<file path="config.mk">
export PLATFORM = ihp-sg13g2
export DESIGN_NAME = fb_writer
export DESIGN_NICKNAME = d
export VERILOG_FILES = /design/src/rtl/fb_pkg.sv /design/src/rtl/fb_raster_cnt.sv /design/src/rtl/fb_writer.sv
export SDC_FILE = /design/constraint.sdc
export NUM_CORES = 1
export LEC_CHECK = 0
export BUFFER_PORTS_ARGS = -buffer_cell sg13g2_buf_4
export CAP_MARGIN = 40
export CORE_MARGIN = 17
export CORE_UTILIZATION = 63
export CTS_BUF_LIST = sg13g2_buf_2
export CTS_CLUSTER_DIAMETER = 40
export DETAILED_ROUTE_END_ITERATION = 12
export PLACE_DENSITY = 0.84
export SETUP_SLACK_MARGIN = 0.15
export SLEW_MARGIN = 0
export SYNTH_ARGS = -nofsm -noshare
export SYNTH_HDL_FRONTEND = slang
export SYNTH_HIERARCHICAL = 1
export SYNTH_SLANG_ARGS = --single-unit
</file>
<file path="constraint.sdc">
create_clock -name clk -period 4.2 [get_ports clk]
set_clock_uncertainty 0.2 [all_clocks]
set_input_delay 0.42 -clock clk [delete_from_list [all_inputs] [get_ports clk]]
set_output_delay 0.42 -clock clk [all_outputs]
set_load 0.03 [all_outputs]
</file>
<file path="src/rtl/fb_pkg.sv">
// Shared framebuffer definitions for the write engine and the VGA scan-out.
// Geometry, widths, the drawing-command opcodes, the colour type and the
// shift-add constant multiply used to turn a line number into a row base.
package fb_pkg;

    localparam int FB_WIDTH  = 214;
    localparam int FB_HEIGHT = 160;
    localparam int FB_PIXELS = FB_WIDTH * FB_HEIGHT;
    localparam int ADDR_W    = 16;
    localparam int COLOR_W   = 3;
    localparam int COORD_W   = 8;

    localparam logic [COORD_W-1:0] X_MAX   = COORD_W'(FB_WIDTH - 1);
    localparam logic [COORD_W-1:0] Y_MAX   = COORD_W'(FB_HEIGHT - 1);
    localparam logic [ADDR_W-1:0]  WIDTH_K = ADDR_W'(FB_WIDTH);

    typedef enum logic [1:0] {
        FB_NOP       = 2'd0,
        FB_PLOT      = 2'd1,
        FB_FILL_RECT = 2'd2,
        FB_CLEAR     = 2'd3
    } fb_op_t;

    typedef logic [COLOR_W-1:0] fb_color_t;

    // y * FB_WIDTH built only from shifts and adds of the set bits of the
    // constant, so no multiplier is inferred.
    function automatic logic [ADDR_W-1:0] mul_fb_width(input logic [COORD_W-1:0] y);
        logic [ADDR_W-1:0] acc;
        logic [ADDR_W-1:0] yw;
        acc = '0;
        yw  = ADDR_W'(y);
        for (int i = 0; i < ADDR_W; i++) begin
            if (WIDTH_K[i]) begin
                acc = acc + (yw << i);
            end
        end
        return acc;
    endfunction

endpackage

</file>
<file path="src/rtl/fb_raster_cnt.sv">
// Raster walker for one drawing command: x/y counters, the row-base
// accumulator and last-pixel detect. The nxt_* outputs are the pixel the
// owner will present after the coming edge, so the owner can register the
// write address from them with a single adder.
module fb_raster_cnt
    import fb_pkg::*;
(
    input  logic               clk,
    input  logic               rst_async,
    input  logic               load,
    input  logic               step,
    input  logic [COORD_W-1:0] ld_xs,
    input  logic [COORD_W-1:0] ld_ys,
    input  logic [COORD_W-1:0] ld_xe,
    input  logic [COORD_W-1:0] ld_ye,
    input  logic [ADDR_W-1:0]  ld_row_base,
    output logic [COORD_W-1:0] nxt_x,
    output logic [COORD_W-1:0] nxt_y,
    output logic [ADDR_W-1:0]  nxt_row_base,
    output logic               last
);

    logic [COORD_W-1:0] x;
    logic [COORD_W-1:0] y;
    logic [COORD_W-1:0] xs_r;
    logic [COORD_W-1:0] xe_r;
    logic [COORD_W-1:0] ye_r;
    logic [ADDR_W-1:0]  row_base;

    // The current pixel is the final one of the rectangle.
    assign last = (x == xe_r) && (y == ye_r);

    // Next raster position: load the first corner, or step x with wrap to the next row.
    always_comb begin
        nxt_x        = x;
        nxt_y        = y;
        nxt_row_base = row_base;
        if (load) begin
            nxt_x        = ld_xs;
            nxt_y        = ld_ys;
            nxt_row_base = ld_row_base;
        end else if (step) begin
            if (x == xe_r) begin
                nxt_x        = xs_r;
                nxt_y        = y + 8'd1;
                nxt_row_base = row_base + WIDTH_K;
            end else begin
                nxt_x = x + 8'd1;
            end
        end
    end

    // Counter and bound registers; bounds are captured only when a command loads.
    always_ff @(posedge clk or posedge rst_async) begin
        if (rst_async) begin
            x        <= '0;
            y        <= '0;
            row_base <= '0;
            xs_r     <= '0;
            xe_r     <= '0;
            ye_r     <= '0;
        end else begin
            x        <= nxt_x;
            y        <= nxt_y;
            row_base <= nxt_row_base;
            if (load) begin
                xs_r <= ld_xs;
                xe_r <= ld_xe;
                ye_r <= ld_ye;
            end
        end
    end

endmodule

</file>
<file path="src/rtl/fb_writer.sv">
// Framebuffer write engine: accepts PLOT / FILL_RECT / CLEAR commands over a
// valid/ready handshake and emits one registered framebuffer write per clock
// in raster order. Optional macro FB_WRITER_CLIP_EN clamps coordinates to the
// screen at accept; without it off-screen pixels still take a cycle but are
// presented with fb_we low.
module fb_writer
    import fb_pkg::*;
(
    input  logic               clk,
    input  logic               rst_async,
    input  logic               cmd_valid,
    output logic               cmd_ready,
    input  logic [1:0]         cmd_op,
    input  logic [COORD_W-1:0] cmd_x0,
    input  logic [COORD_W-1:0] cmd_y0,
    input  logic [COORD_W-1:0] cmd_x1,
    input  logic [COORD_W-1:0] cmd_y1,
    input  fb_color_t          cmd_color,
    output logic               busy,
    output logic               fb_we,
    output logic [ADDR_W-1:0]  fb_waddr,
    output fb_color_t          fb_wdata
);

    typedef enum logic {
        ST_IDLE,
        ST_DRAW
    } state_t;

    state_t             state;
    fb_op_t             op;
    logic               start;
    logic               step;
    logic [COORD_W-1:0] cx0, cx1, cy0, cy1;
    logic [COORD_W-1:0] n_xs, n_xe, n_ys, n_ye;
    logic [COORD_W-1:0] nxt_x, nxt_y;
    logic [ADDR_W-1:0]  nxt_row_base;
    logic [ADDR_W-1:0]  nxt_addr;
    logic               nxt_on_screen;
    logic               cnt_last;

    assign op    = fb_op_t'(cmd_op);
    assign start = cmd_valid && cmd_ready && (op != FB_NOP);
    assign step  = (state == ST_DRAW) && !cnt_last;
    assign busy  = ~cmd_ready;

`ifdef FB_WRITER_CLIP_EN
    assign cx0 = (cmd_x0 > X_MAX) ? X_MAX : cmd_x0;
    assign cx1 = (cmd_x1 > X_MAX) ? X_MAX : cmd_x1;
    assign cy0 = (cmd_y0 > Y_MAX) ? Y_MAX : cmd_y0;
    assign cy1 = (cmd_y1 > Y_MAX) ? Y_MAX : cmd_y1;
`else
    assign cx0 = cmd_x0;
    assign cx1 = cmd_x1;
    assign cy0 = cmd_y0;
    assign cy1 = cmd_y1;
`endif

    // Normalise the command into an ordered rectangle (xs..xe, ys..ye).
    always_comb begin
        n_xs = (cx0 < cx1) ? cx0 : cx1;
        n_xe = (cx0 < cx1) ? cx1 : cx0;
        n_ys = (cy0 < cy1) ? cy0 : cy1;
        n_ye = (cy0 < cy1) ? cy1 : cy0;
        case (op)
            FB_PLOT: begin
                n_xs = cx0;
                n_xe = cx0;
                n_ys = cy0;
                n_ye = cy0;
            end
            FB_CLEAR: begin
                n_xs = '0;
                n_ys = '0;
                n_xe = X_MAX;
                n_ye = Y_MAX;
            end
            default: begin
            end
        endcase
    end

    fb_raster_cnt u_cnt (
        .clk          (clk),
        .rst_async    (rst_async),
        .load         (start),
        .step         (step),
        .ld_xs        (n_xs),
        .ld_ys        (n_ys),
        .ld_xe        (n_xe),
        .ld_ye        (n_ye),
        .ld_row_base  (mul_fb_width(n_ys)),
        .nxt_x        (nxt_x),
        .nxt_y        (nxt_y),
        .nxt_row_base (nxt_row_base),
        .last         (cnt_last)
    );

    // Off-screen pixels keep their cycle but must never reach the framebuffer.
    assign nxt_addr      = nxt_row_base + ADDR_W'(nxt_x);
    assign nxt_on_screen = (nxt_x <= X_MAX) && (nxt_y <= Y_MAX);

    // Handshake/draw state machine with registered write-port outputs.
    always_ff @(posedge clk or posedge rst_async) begin
        if (rst_async) begin
            state     <= ST_IDLE;
            cmd_ready <= 1'b1;
            fb_we     <= 1'b0;
            fb_waddr  <= '0;
            fb_wdata  <= '0;
        end else begin
            case (state)
                ST_IDLE: begin
                    if (start) begin
                        state     <= ST_DRAW;
                        cmd_ready <= 1'b0;
                        fb_we     <= nxt_on_screen;
                        fb_waddr  <= nxt_addr;
                        fb_wdata  <= cmd_color;
                    end
                end
                ST_DRAW: begin
                    if (cnt_last) begin
                        state     <= ST_IDLE;
                        cmd_ready <= 1'b1;
                        fb_we     <= 1'b0;
                    end else begin
                        fb_we    <= nxt_on_screen;
                        fb_waddr <= nxt_addr;
                    end
                end
                default: begin
                    state     <= ST_IDLE;
                    cmd_ready <= 1'b1;
                    fb_we     <= 1'b0;
                end
            endcase
        end
    end

endmodule

</file>
==> flow_summary.yaml, run 1 <==
outcome:
  status: "finished with violations"
  violations: "fanout limit"
die:
  dieWidth_um: 176
  ios: 62
  row_count: 37
  die_y_um: 176
  die_area_sq_um: 31100
  core_sq_um: 19800
  start_util_pct: 64.4
  tapCellCount: 0
critical_path:
  cpMaxStageDelayCell: "and4_2"
  path_buf_inv: 3
  critPathKind: "primary input to flop"
  start_kind: "primary input"
  cp-end-kind: "flop"
  cpMostUsedCell: "o21ai_1"
  cp_slowest_stage_delay_ps: 220
  worstPathRequired_ps: 4210
  crit_family: "compound AO/OA/AOI/OAI gates"
  critPathMaxFanout: 4
  worstPathArrival_ps: 3920
global_routing:
  grt-ovfl-total: 0
  grt_pass1_vias: 6517
  grt_usage_pct: 10.9
  grt_max_degree: 17
  grt_pass1_wl_um: 40600
  antenna_found_initial: 0
routing:
  drc: 0
  vias: 7036
  wl_per_cell_um: 23.9
  avgViaCountPerCell: 6.61
  top_layer: "Metal5"
  routed_wl_um: 25400
  drt_iter0_drc: 401
  ant_nets: 0
  drt-metal2-wl_um: 13300
  firstDrtPassIters: 5
  dr_wl_metal3_um: 10900
  dr_wl_metal4_um: 1260
yosys:
  synthCells: 938
  synth_top_cell_by_area: "dfrbpq_1"
  yosysWarnings: 4
  yosys_register_bits: 78
  synth_area_sq_um: 12800
  yosysTopAreaCellShare_pct: 30.0
  synthTopCellsByCount: "nand2_1 (111), o21ai_1 (99), dfrbpq_1 (78)"
  yosys.cell_types.count: 41
  synth_area_leaders: "dfrbpq_1 (30%), xnor2_1 (8.8%), mux2_1 (8.2%), o21ai_1 (7.0%), nand2_1 (6.3%)"
  syn_nets: 978
  ys_seq_area_share_pct: 30.0
  synth.most_common_cell: "nand2_1"
  syn_avg_cell_area_sq_um: 13.6
  synth-main-ff-cell: "dfrbpq_1"
sta:
  worstMarginPinSlew_ps: 639
  fin_ws_ps: 285
  drv_fanout: 1
  setup_viol: 0
  fin_crit_sh_pct: 93.2
  hold_violations: 0
  fmax_ghz: 0.255
  max_slew_margin_pct: 74.5
  post-route-min-period_ps: 3920
  rsz0062_at_grt: "no"
  final-max-slew-violation-count: 0
clock_tree:
  cts.sinks: 78
  clk_path_buf_depth: 2
  clockRootBuffer: "buf_2"
  cts_tree: "done"
  htreeDepth: 4
  clk_pin_slew_worst_paths_ps: 60
  cts_buffers: 17
  insertion_delay_ps: 340
cells_and_area:
  final_cells: 1064
  antenna_cells: 0
  drive_gt1_share_pct: 11.0
  area_delta_synth_final_pct: 10.0
  num-nets-final: 1104
place:
  dp_hpwl_um: 20500
  gp_congestion: 0.472
  port_buffers: 61
  pre_cts_ws_ps: -96.6
  placed_cells: 1035
pwr:
  p_per_area_nw_per_um2: 140
  power_mw: 1.96
  p_leak_nw: 432
  vdd_ir_drop_max_mv: 1.61
worst_hold_path:
  hold_class: "primary input to flop"
flow_run:
  max_cap_viol_count: 0
final timing paths:
kind	startpoint	end	slack (ps)	cells after the start
min in group asynchronous	rst_async	fb_wdata[0]$_DFFE_PP0P_	160	2
setup / recovery	cmd_x0[0]	fb_waddr[15]$_DFFE_PP0P_	280	31
hold / removal	cmd_color[2]	fb_wdata[2]$_DFFE_PP0P_	80	2
max in group asynchronous	rst_async	u_cnt/xe_r[3]$_DFFE_PP0P_	2780	5
hold reg to reg	fb_waddr[2]$_DFFE_PP0P_	fb_waddr[2]$_DFFE_PP0P_	90	2
setup reg to reg	u_cnt/x[1]$_DFF_PP0_	fb_waddr[15]$_DFFE_PP0P_	370	22
where the power goes:
group	switching [mW]	internal [mW]
registers	0.0254	1.03
logic	0.387	0.287
clock network	0.157	0.0802
sequential cells by signal (all words and copies together) (netlist names), 3 cells and up:
signal,count
fb_waddr,16
fb_wdata,3
u_cnt/row_base,16
u_cnt/x,8
u_cnt/xe_r,8
u_cnt/xs_r,8
u_cnt/y,8
u_cnt/ye_r,8
worst reg2reg max path, delay by kind of cell, from the launching register on:
family,cells,stage delay (ps)
AND/OR/NAND/NOR,11,1630
XOR/XNOR,3,370
flip-flops,1,280
AO/OA/AOI/OAI,8,1200
what timing repair did:
action | CTS | global route
endpoints found under the setup margin | 2 | 8
pin swaps | 0 | 8
resized for setup | 2 | 8
setup buffers | 0 | 10
hold buffers | 0 | 0
area by class of cell:
| type | instances | area [sq um] |
|---|---|---|
| clock buffers | 17 | 154 |
| clock inverters | 2 | 10.9 |
| fillers | 992 | 5770 |
| inverters | 58 | 328 |
| multi-input cells | 729 | 7950 |
| flip-flops and latches | 78 | 3820 |
| tie cells | 1 | 7.26 |
| repair buffers | 179 | 1760 |
cells by family (layout without fill, tap and decap cells):
family	Yosys count	after routing	synth area share [%]
AND/OR/NAND/NOR	346	346	24.7
AO/OA/AOI/OAI	231	231	18.4
buffers and inverters	130	256	7.94
XOR/XNOR	93	93	10.6
flip-flops	78	78	30.0
multiplexers	59	59	8.41
other	1	1	0.0569
cell usage in the layout (no fill, tap or decap), drive strengths merged, types with 20 or more instances in the layout:
master	netlist	final
buf	72	196
nand2	112	112
o21ai	99	99
dfrbpq	78	78
xnor2	77	77
nor2	69	69
inv	58	60
mux2	59	59
a21oi	59	59
nand3	42	42
a22oi	34	34
a221oi	25	25
nand4	22	22
nor4	20	20
through the flow:
step	utilization, %	cell area, sq um	hold WS (ps)	setup TNS, ps
4_1_cts	70.3	13900	57.5	0
2_1_floorplan	-	12800	99.0	0
3_5_place_dp	69.4	13700	79.4	-196
3_3_place_gp	69.4	13700	75.0	0
5_1_grt	70.9	14000	7.90	0
6_report	70.9	14000	77.2	0
metal layers:
layer / vias up / track usage [%]
Metal5: - / 0
Metal4: 4 / 0
Metal3: 245 / 16.4
Metal2: 3193 / 28.8
Metal1: 3594 / -
(Power assumes the default switching activity.)
==> run 2: changes to the inputs <==
==> config.mk (replaced) <==
export PLATFORM = ihp-sg13g2
export DESIGN_NAME = fb_writer
export DESIGN_NICKNAME = d
export VERILOG_FILES = /design/src/rtl/fb_pkg.sv /design/src/rtl/fb_raster_cnt.sv /design/src/rtl/fb_writer.sv
export SDC_FILE = /design/constraint.sdc
export NUM_CORES = 1
export LEC_CHECK = 0
export CAP_MARGIN = 40
export CORE_MARGIN = 17
export CORE_UTILIZATION = 65
export CTS_BUF_LIST = sg13g2_buf_2
export CTS_CLUSTER_DIAMETER = 40
export DETAILED_ROUTE_END_ITERATION = 12
export DONT_BUFFER_PORTS = 1
export PLACE_DENSITY = 0.82
export SETUP_SLACK_MARGIN = 0.15
export SLEW_MARGIN = 0
export SYNTH_ARGS = -nofsm -noshare
export SYNTH_HDL_FRONTEND = slang
export SYNTH_SLANG_ARGS = --single-unit
==> run 2 against run 1 <==
Against the previous run:
- the flow still finishes with violations (fanout limit)
- maximum frequency up 4.3%
- sequential share of layout area up 1.2 points
- design area down 4.3%
- non-clock buffer count down 73
- sequential cell count unchanged
- die area up 2.4%
- combinational power up 43%
- first-iteration DRC count up 56%
- clock power up 2%
==> flow_summary.yaml, run 2 <==
pwr:
  p_leak_nw: 467
  power_mw: 2.60
  vdd_ir_drop_max_mv: 5.12
  p_per_area_nw_per_um2: 194
sta:
  timing.hold.ws_ps: 45.3
  rsz0062_at_grt: "no"
  drv_fanout: 1
  fin_crit_sh_pct: 89.4
  setup_viol: 0
  max_slew_margin_pct: 82.2
  fin_ws_ps: 445
  fmax_ghz: 0.266
  hold_violations: 0
  worstMarginPinSlew_ps: 447
  final-max-slew-violation-count: 0
  post-route-min-period_ps: 3750
  tns_ps: 0
clock_tree:
  cts_resized: 0
  clk_path_buf_depth: 2
  cts_buffers: 17
  clockRootBuffer: "buf_2"
  clk_pin_slew_worst_paths_ps: 70
  insertion_delay_ps: 340
  htreeDepth: 4
  cts.sinks: 78
  cts_tree: "done"
outcome:
  violations: "fanout limit"
  status: "finished with violations"
yosys:
  synthCells: 1021
  synth_area_leaders: "dfrbpq_1 (28%), a221oi_1 (6.9%), o21ai_1 (6.5%), xnor2_1 (5.9%), nand2_1 (5.8%)"
  syn_avg_cell_area_sq_um: 13.3
  yosysTopAreaCellShare_pct: 28.2
  yosys.cell_types.count: 36
  synth-main-ff-cell: "dfrbpq_1"
  synth_top_cell_by_area: "dfrbpq_1"
  ys_seq_area_share_pct: 28.2
  synth.most_common_cell: "nand2_1"
  syn_nets: 1061
  yosys_register_bits: 78
  synth_area_sq_um: 13600
  yosysWarnings: 1
  synthTopCellsByCount: "nand2_1 (109), o21ai_1 (97), dfrbpq_1 (78)"
critical_path:
  critPathKind: "primary input to flop"
  cpMostUsedCell: "nand3_1"
  critPathMaxFanout: 7
  crit_chain: "nand2b_1 -> o21ai_1 -> a22oi_1 -> o21ai_1 -> buf_1 -> mux2_1 -> nand3_1 -> mux2_1 -> xnor2_1 -> nand3_1 -> nand3_1 -> a22oi_1 -> a221oi_1 -> or4_1 -> nand3_1 -> inv_4 -> nand2_1 -> a221oi_1"
  cp-end-kind: "flop"
  crit_family: "compound AO/OA/AOI/OAI gates"
  worstPathRequired_ps: 4200
  path_buf_inv: 2
  worstPathArrival_ps: 3750
  cp_slowest_stage_delay_ps: 340
  cpMaxStageDelayCell: "a221oi_1"
  start_kind: "primary input"
die:
  dieWidth_um: 178
  die_area_sq_um: 31800
  die_y_um: 178
  ios: 62
  tapCellCount: 0
  row_count: 37
  core_sq_um: 20100
  start_util_pct: 67.3
routing:
  drc: 0
  routed_wl_um: 28400
  vias: 7594
  ant_nets: 0
  firstDrtPassIters: 5
  drt_iter0_drc: 625
  avgViaCountPerCell: 7.31
  wl_per_cell_um: 27.3
cells_and_area:
  final_common_cell: "nand2_1"
  final_cell_mix: "nand2_1 (109), buf_1 (98), o21ai_1 (97)"
  drive_gt1_share_pct: 2.79
  top_regs: "fb_waddr (16), u_cnt.row_base (16)"
  antenna_cells: 0
  final_cells: 1039
  area_delta_synth_final_pct: -0.951
  num-nets-final: 1079
place:
  dp_hpwl_um: 22900
  gp_congestion: 0.544
  pre_cts_ws_ps: 163
  port_buffers: 0
  placed_cells: 1012
worst_hold_path:
  hold_class: "primary input to flop"
global_routing:
  grt_max_degree: 21
  grt_usage_pct: 12.2
  antenna_found_initial: 0
  grt_pass1_wl_um: 45900
  grt-ovfl-total: 0
  grt_pass1_vias: 7355
flow_run:
  max_cap_viol_count: 0
-- run 2: changes by cell type after synthesis, sizes merged, moves of 16 or more --
| cell | change |
|---|---|
| xnor2 | -22 |
| buf | +35 |
| a221oi | +39 |
| mux2 | -33 |
| nor3 | +21 |
| a21o | +16 |
-- run 2: final timing paths --
path                                            from                        end  slack (ps)  depth (start not counted)
min reg2reg                u_cnt.xs_r[2]$_DFFE_PP0P_  u_cnt.xs_r[2]$_DFFE_PP0P_         100                          2
max                                        cmd_y0[6]   fb_waddr[14]$_DFFE_PP0P_         450                         18
min in group asynchronous                  rst_async   fb_waddr[13]$_DFFE_PP0P_         120                          1
max reg2reg                     u_cnt.x[1]$_DFF_PP0_   fb_waddr[14]$_DFFE_PP0P_         710                         16
min                                        cmd_op[0]  u_cnt.xe_r[0]$_DFFE_PP0P_          50                          2
max in group asynchronous                  rst_async    fb_waddr[4]$_DFFE_PP0P_        2900                          4
-- run 2: stage by stage --
step	cell area [sq um]	util (%)
floorplan	13600	-
global placement	13100	65.3
detailed placement	13100	65.3
CTS	13400	66.4
global route	13400	66.7
finish	13400	66.7
-- run 2: per-layer routing --
metal   up-vias  global-route usage [%]  routed length (um)
Metal5        -                       0                  12
Metal4        5                   0.593                1880
Metal3      362                    19.2               12700
Metal2     3495                    30.1               13800
Metal1     3732                       -                   -
-- run 2: power breakdown --
group | total [mW] | switching [mW] | internal, mW
logic | 0.961 | 0.565 | 0.396
clock network | 0.243 | 0.162 | 0.0803
registers | 1.40 | 0.160 | 1.24
total | 2.60 | 0.887 | 1.72
-- run 2: layout make-up --
type	count	area, sq um
Clock buffer	17	154
Sequential cell	78	3820
Timing Repair Buffer	106	826
Fill cell	1099	6720
Clock inverter	2	10.9
Inverter	46	256
Multi-Input combinational cell	790	8360
-- run 2: cell families after synthesis --
family,Yosys count,synth area share [%]
compound gates,268,21.6
xor+xnor,80,8.57
buf+inv,153,10.1
flops,78,28.2
mux,26,3.48
simple gates,416,28.0
-- run 2: what timing repair did --
action                                 4_1_cts  5_1_grt
endpoints found under the hold margin        4        1
hold buffers                                 4        1
setup buffers                                0        3
setup endpoints to repair                    0        1
==> run 3: changes to the inputs <==
--- a/config.mk
+++ b/config.mk
@@ -13,6 +13,7 @@
 export DETAILED_ROUTE_END_ITERATION = 12
 export DONT_BUFFER_PORTS = 1
 export PLACE_DENSITY = 0.82
+export REMOVE_ABC_BUFFERS = 1
 export SETUP_SLACK_MARGIN = 0.15
 export SLEW_MARGIN = 0
 export SYNTH_ARGS = -nofsm -noshare
==> run 3 against run 2 <==
Against the previous run:
- the flow still finishes with violations (fanout limit)
- first-iteration DRC count increased by 1.4%
- die area is the same
- count of clock-buffer cells in the layout unchanged
- sequential power hardly changed
- global-route usage is 0.56 points lower
- non-clock buffer count grew 10
- wire length decreased by 3.3%
- register-to-register slack lost 40 ps
- maximum frequency shrank 1.7%
- design area is 0.54% higher
- via count shrank 1.6%
- combinational power is essentially flat
- critical endpoint unchanged
==> flow_summary.yaml, run 3 (synthesis gave the netlist of run 2 again) <==
clock_tree:
  cts_resized: 0
  clk_pin_slew_worst_paths_ps: 60
  clockRootBuffer: "buf_2"
  insertion_delay_ps: 340
  cts_buffers: 17
  cts.sinks: 78
  htreeDepth: 4
  cts_tree: "done"
  clk_path_buf_depth: 2
critical_path:
  worstPathRequired_ps: 4190
  cp-end-kind: "flop"
  start_kind: "primary input"
  r2r_start: "u_cnt.x[1]$_DFF_PP0_"
  cp-startpoint: "cmd_y0[0]"
  r2r_slack_ps: 670
  crit_end: "fb_waddr[14]$_DFFE_PP0P_"
  critPathKind: "primary input to flop"
  worstPathArrival_ps: 3810
  reg2reg_depth: 16
  critPathMaxFanout: 8
  r2r_end: "fb_waddr[14]$_DFFE_PP0P_"
outcome:
  status: "finished with violations"
  violations: "fanout limit"
sta:
  fin_crit_sh_pct: 90.9
  post-route-min-period_ps: 3820
  hold_violations: 0
  final-max-slew-violation-count: 0
  rsz0062_at_grt: "no"
  fin_ws_ps: 382
  fmax_ghz: 0.262
  setup_viol: 0
  drv_fanout: 1
  worstMarginPinSlew_ps: 467
  max_slew_margin_pct: 81.4
routing:
  drt_iter0_drc: 634
  dr_wl_metal4_um: 1720
  vias: 7476
  avgViaCountPerCell: 7.13
  routed_wl_um: 27400
  drt-metal2-wl_um: 13200
  drc: 0
  dr_wl_metal3_um: 12500
  ant_nets: 0
  firstDrtPassIters: 4
  wl_per_cell_um: 26.2
place:
  dp_hpwl_um: 22200
  port_buffers: 0
  gp_congestion: 0.521
  pre_cts_ws_ps: 56.3
cells_and_area:
  final_common_cell: "nand2_1"
  top_regs: "fb_waddr (16), u_cnt.row_base (16)"
  area_delta_synth_final_pct: -0.415
  antenna_cells: 0
  regArea_sq_um: 3820
  fill_cells: 1059
  final_cell_mix: "nand2_1 (109), buf_1 (105), o21ai_1 (97)"
  fin_util_pct: 67.0
  num-nets-final: 1089
  drive_gt1_share_pct: 3.05
  multi_input_area_sq_um: 8360
die:
  start_util_pct: 67.3
  tapCellCount: 0
  dieWidth_um: 178
  ios: 62
  core_sq_um: 20100
  die_area_sq_um: 31800
  row_count: 37
  die_y_um: 178
worst_hold_path:
  hold_class: "primary input to flop"
pwr:
  p_leak_nw: 471
  vdd_ir_drop_max_mv: 2.22
  p_per_area_nw_per_um2: 192
global_routing:
  grt_max_degree: 21
  grt-ovfl-total: 0
  grt_pass1_vias: 7186
  grt_usage_pct: 11.6
  grt_pass1_wl_um: 44100
  antenna_found_initial: 0
flow_run:
  max_cap_viol_count: 0
[run 3: power by group]
group | total [mW] | internal (mW) | switching, mW
Clock | 0.239 | 0.0802 | 0.158
Sequential | 1.40 | 1.24 | 0.158
Combinational | 0.960 | 0.402 | 0.558
Total | 2.60 | 1.72 | 0.874
[run 3: per-layer routing]
metal   vias to the layer above  share of wire [%]  GRT usage [%]
Metal1                     3750                  -              -
Metal2                     3427                 48           28.2
Metal3                      296                 46           18.8
Metal4                        3                6.3          0.395
Metal5                        -              0.084              0
[run 3: through the flow]
| step | cells | setup TNS [ps] | total power, mW | cell area, sq um | hold slack, ps |
|---|---|---|---|---|---|
| final | 1049 | 0 | 2.60 | 13500 | 52.8 |
| after CTS | 1038 | 0 | 2.58 | 13400 | 4.45 |
| after floorplan | 914 | -1540 | 2.11 | 12400 | 67.1 |
| after global placement | 1017 | 0 | 2.33 | 13200 | 76.8 |
| after global routing | 1049 | 0 | 2.75 | 13500 | 0.302 |
| after detailed placement | 1017 | 0 | 2.35 | 13200 | 85.5 |
[run 3: final cells by class]
class	instances	area share (%)
multi-input combinational	790	61.9
clock buffer	17	1.14
clock inverter	2	0.0807
sequential	78	28.3
inverter	46	1.90
timing repair buffer	116	6.65
[run 3: timing repair]
| item | 4_1_cts | 5_1_grt |
|---|---|---|
| hold buffers | 2 | 3 |
| setup buffers | 0 | 8 |
| endpoints found under the hold margin | 2 | 3 |
| setup endpoints to repair | 0 | 3 |
[run 3: how the worst min path moves through the flow]
stage,to,cells past startpoint,startpoint
after floorplan,u_cnt.xs_r[4]$_DFFE_PP0P_,2,u_cnt.xs_r[4]$_DFFE_PP0P_
after global placement,u_cnt.xs_r[4]$_DFFE_PP0P_,2,u_cnt.xs_r[4]$_DFFE_PP0P_
after detailed placement,u_cnt.xs_r[6]$_DFFE_PP0P_,2,u_cnt.xs_r[6]$_DFFE_PP0P_
after CTS,fb_wdata[1]$_DFFE_PP0P_,1,cmd_color[1]
after global routing,u_cnt.xe_r[3]$_DFFE_PP0P_,2,cmd_x0[3]
final,u_cnt.xe_r[3]$_DFFE_PP0P_,2,cmd_x0[3]
[run 3: worst max-delay path: stages]
cell and delay (ps):
nand2b_2 70, a221oi_1 70, a221oi_1 330, buf_1 230
or4_1 140, and4_1 270, buf_1 200, buf_2 150
a21oi_1 120, and3_1 120, nor4_1 270, nand2b_1 110
o21ai_1 220, a221oi_1 160, a221oi_1 280, and4_1 290
and3_2 180, nand2_1 60, a221oi_1 110
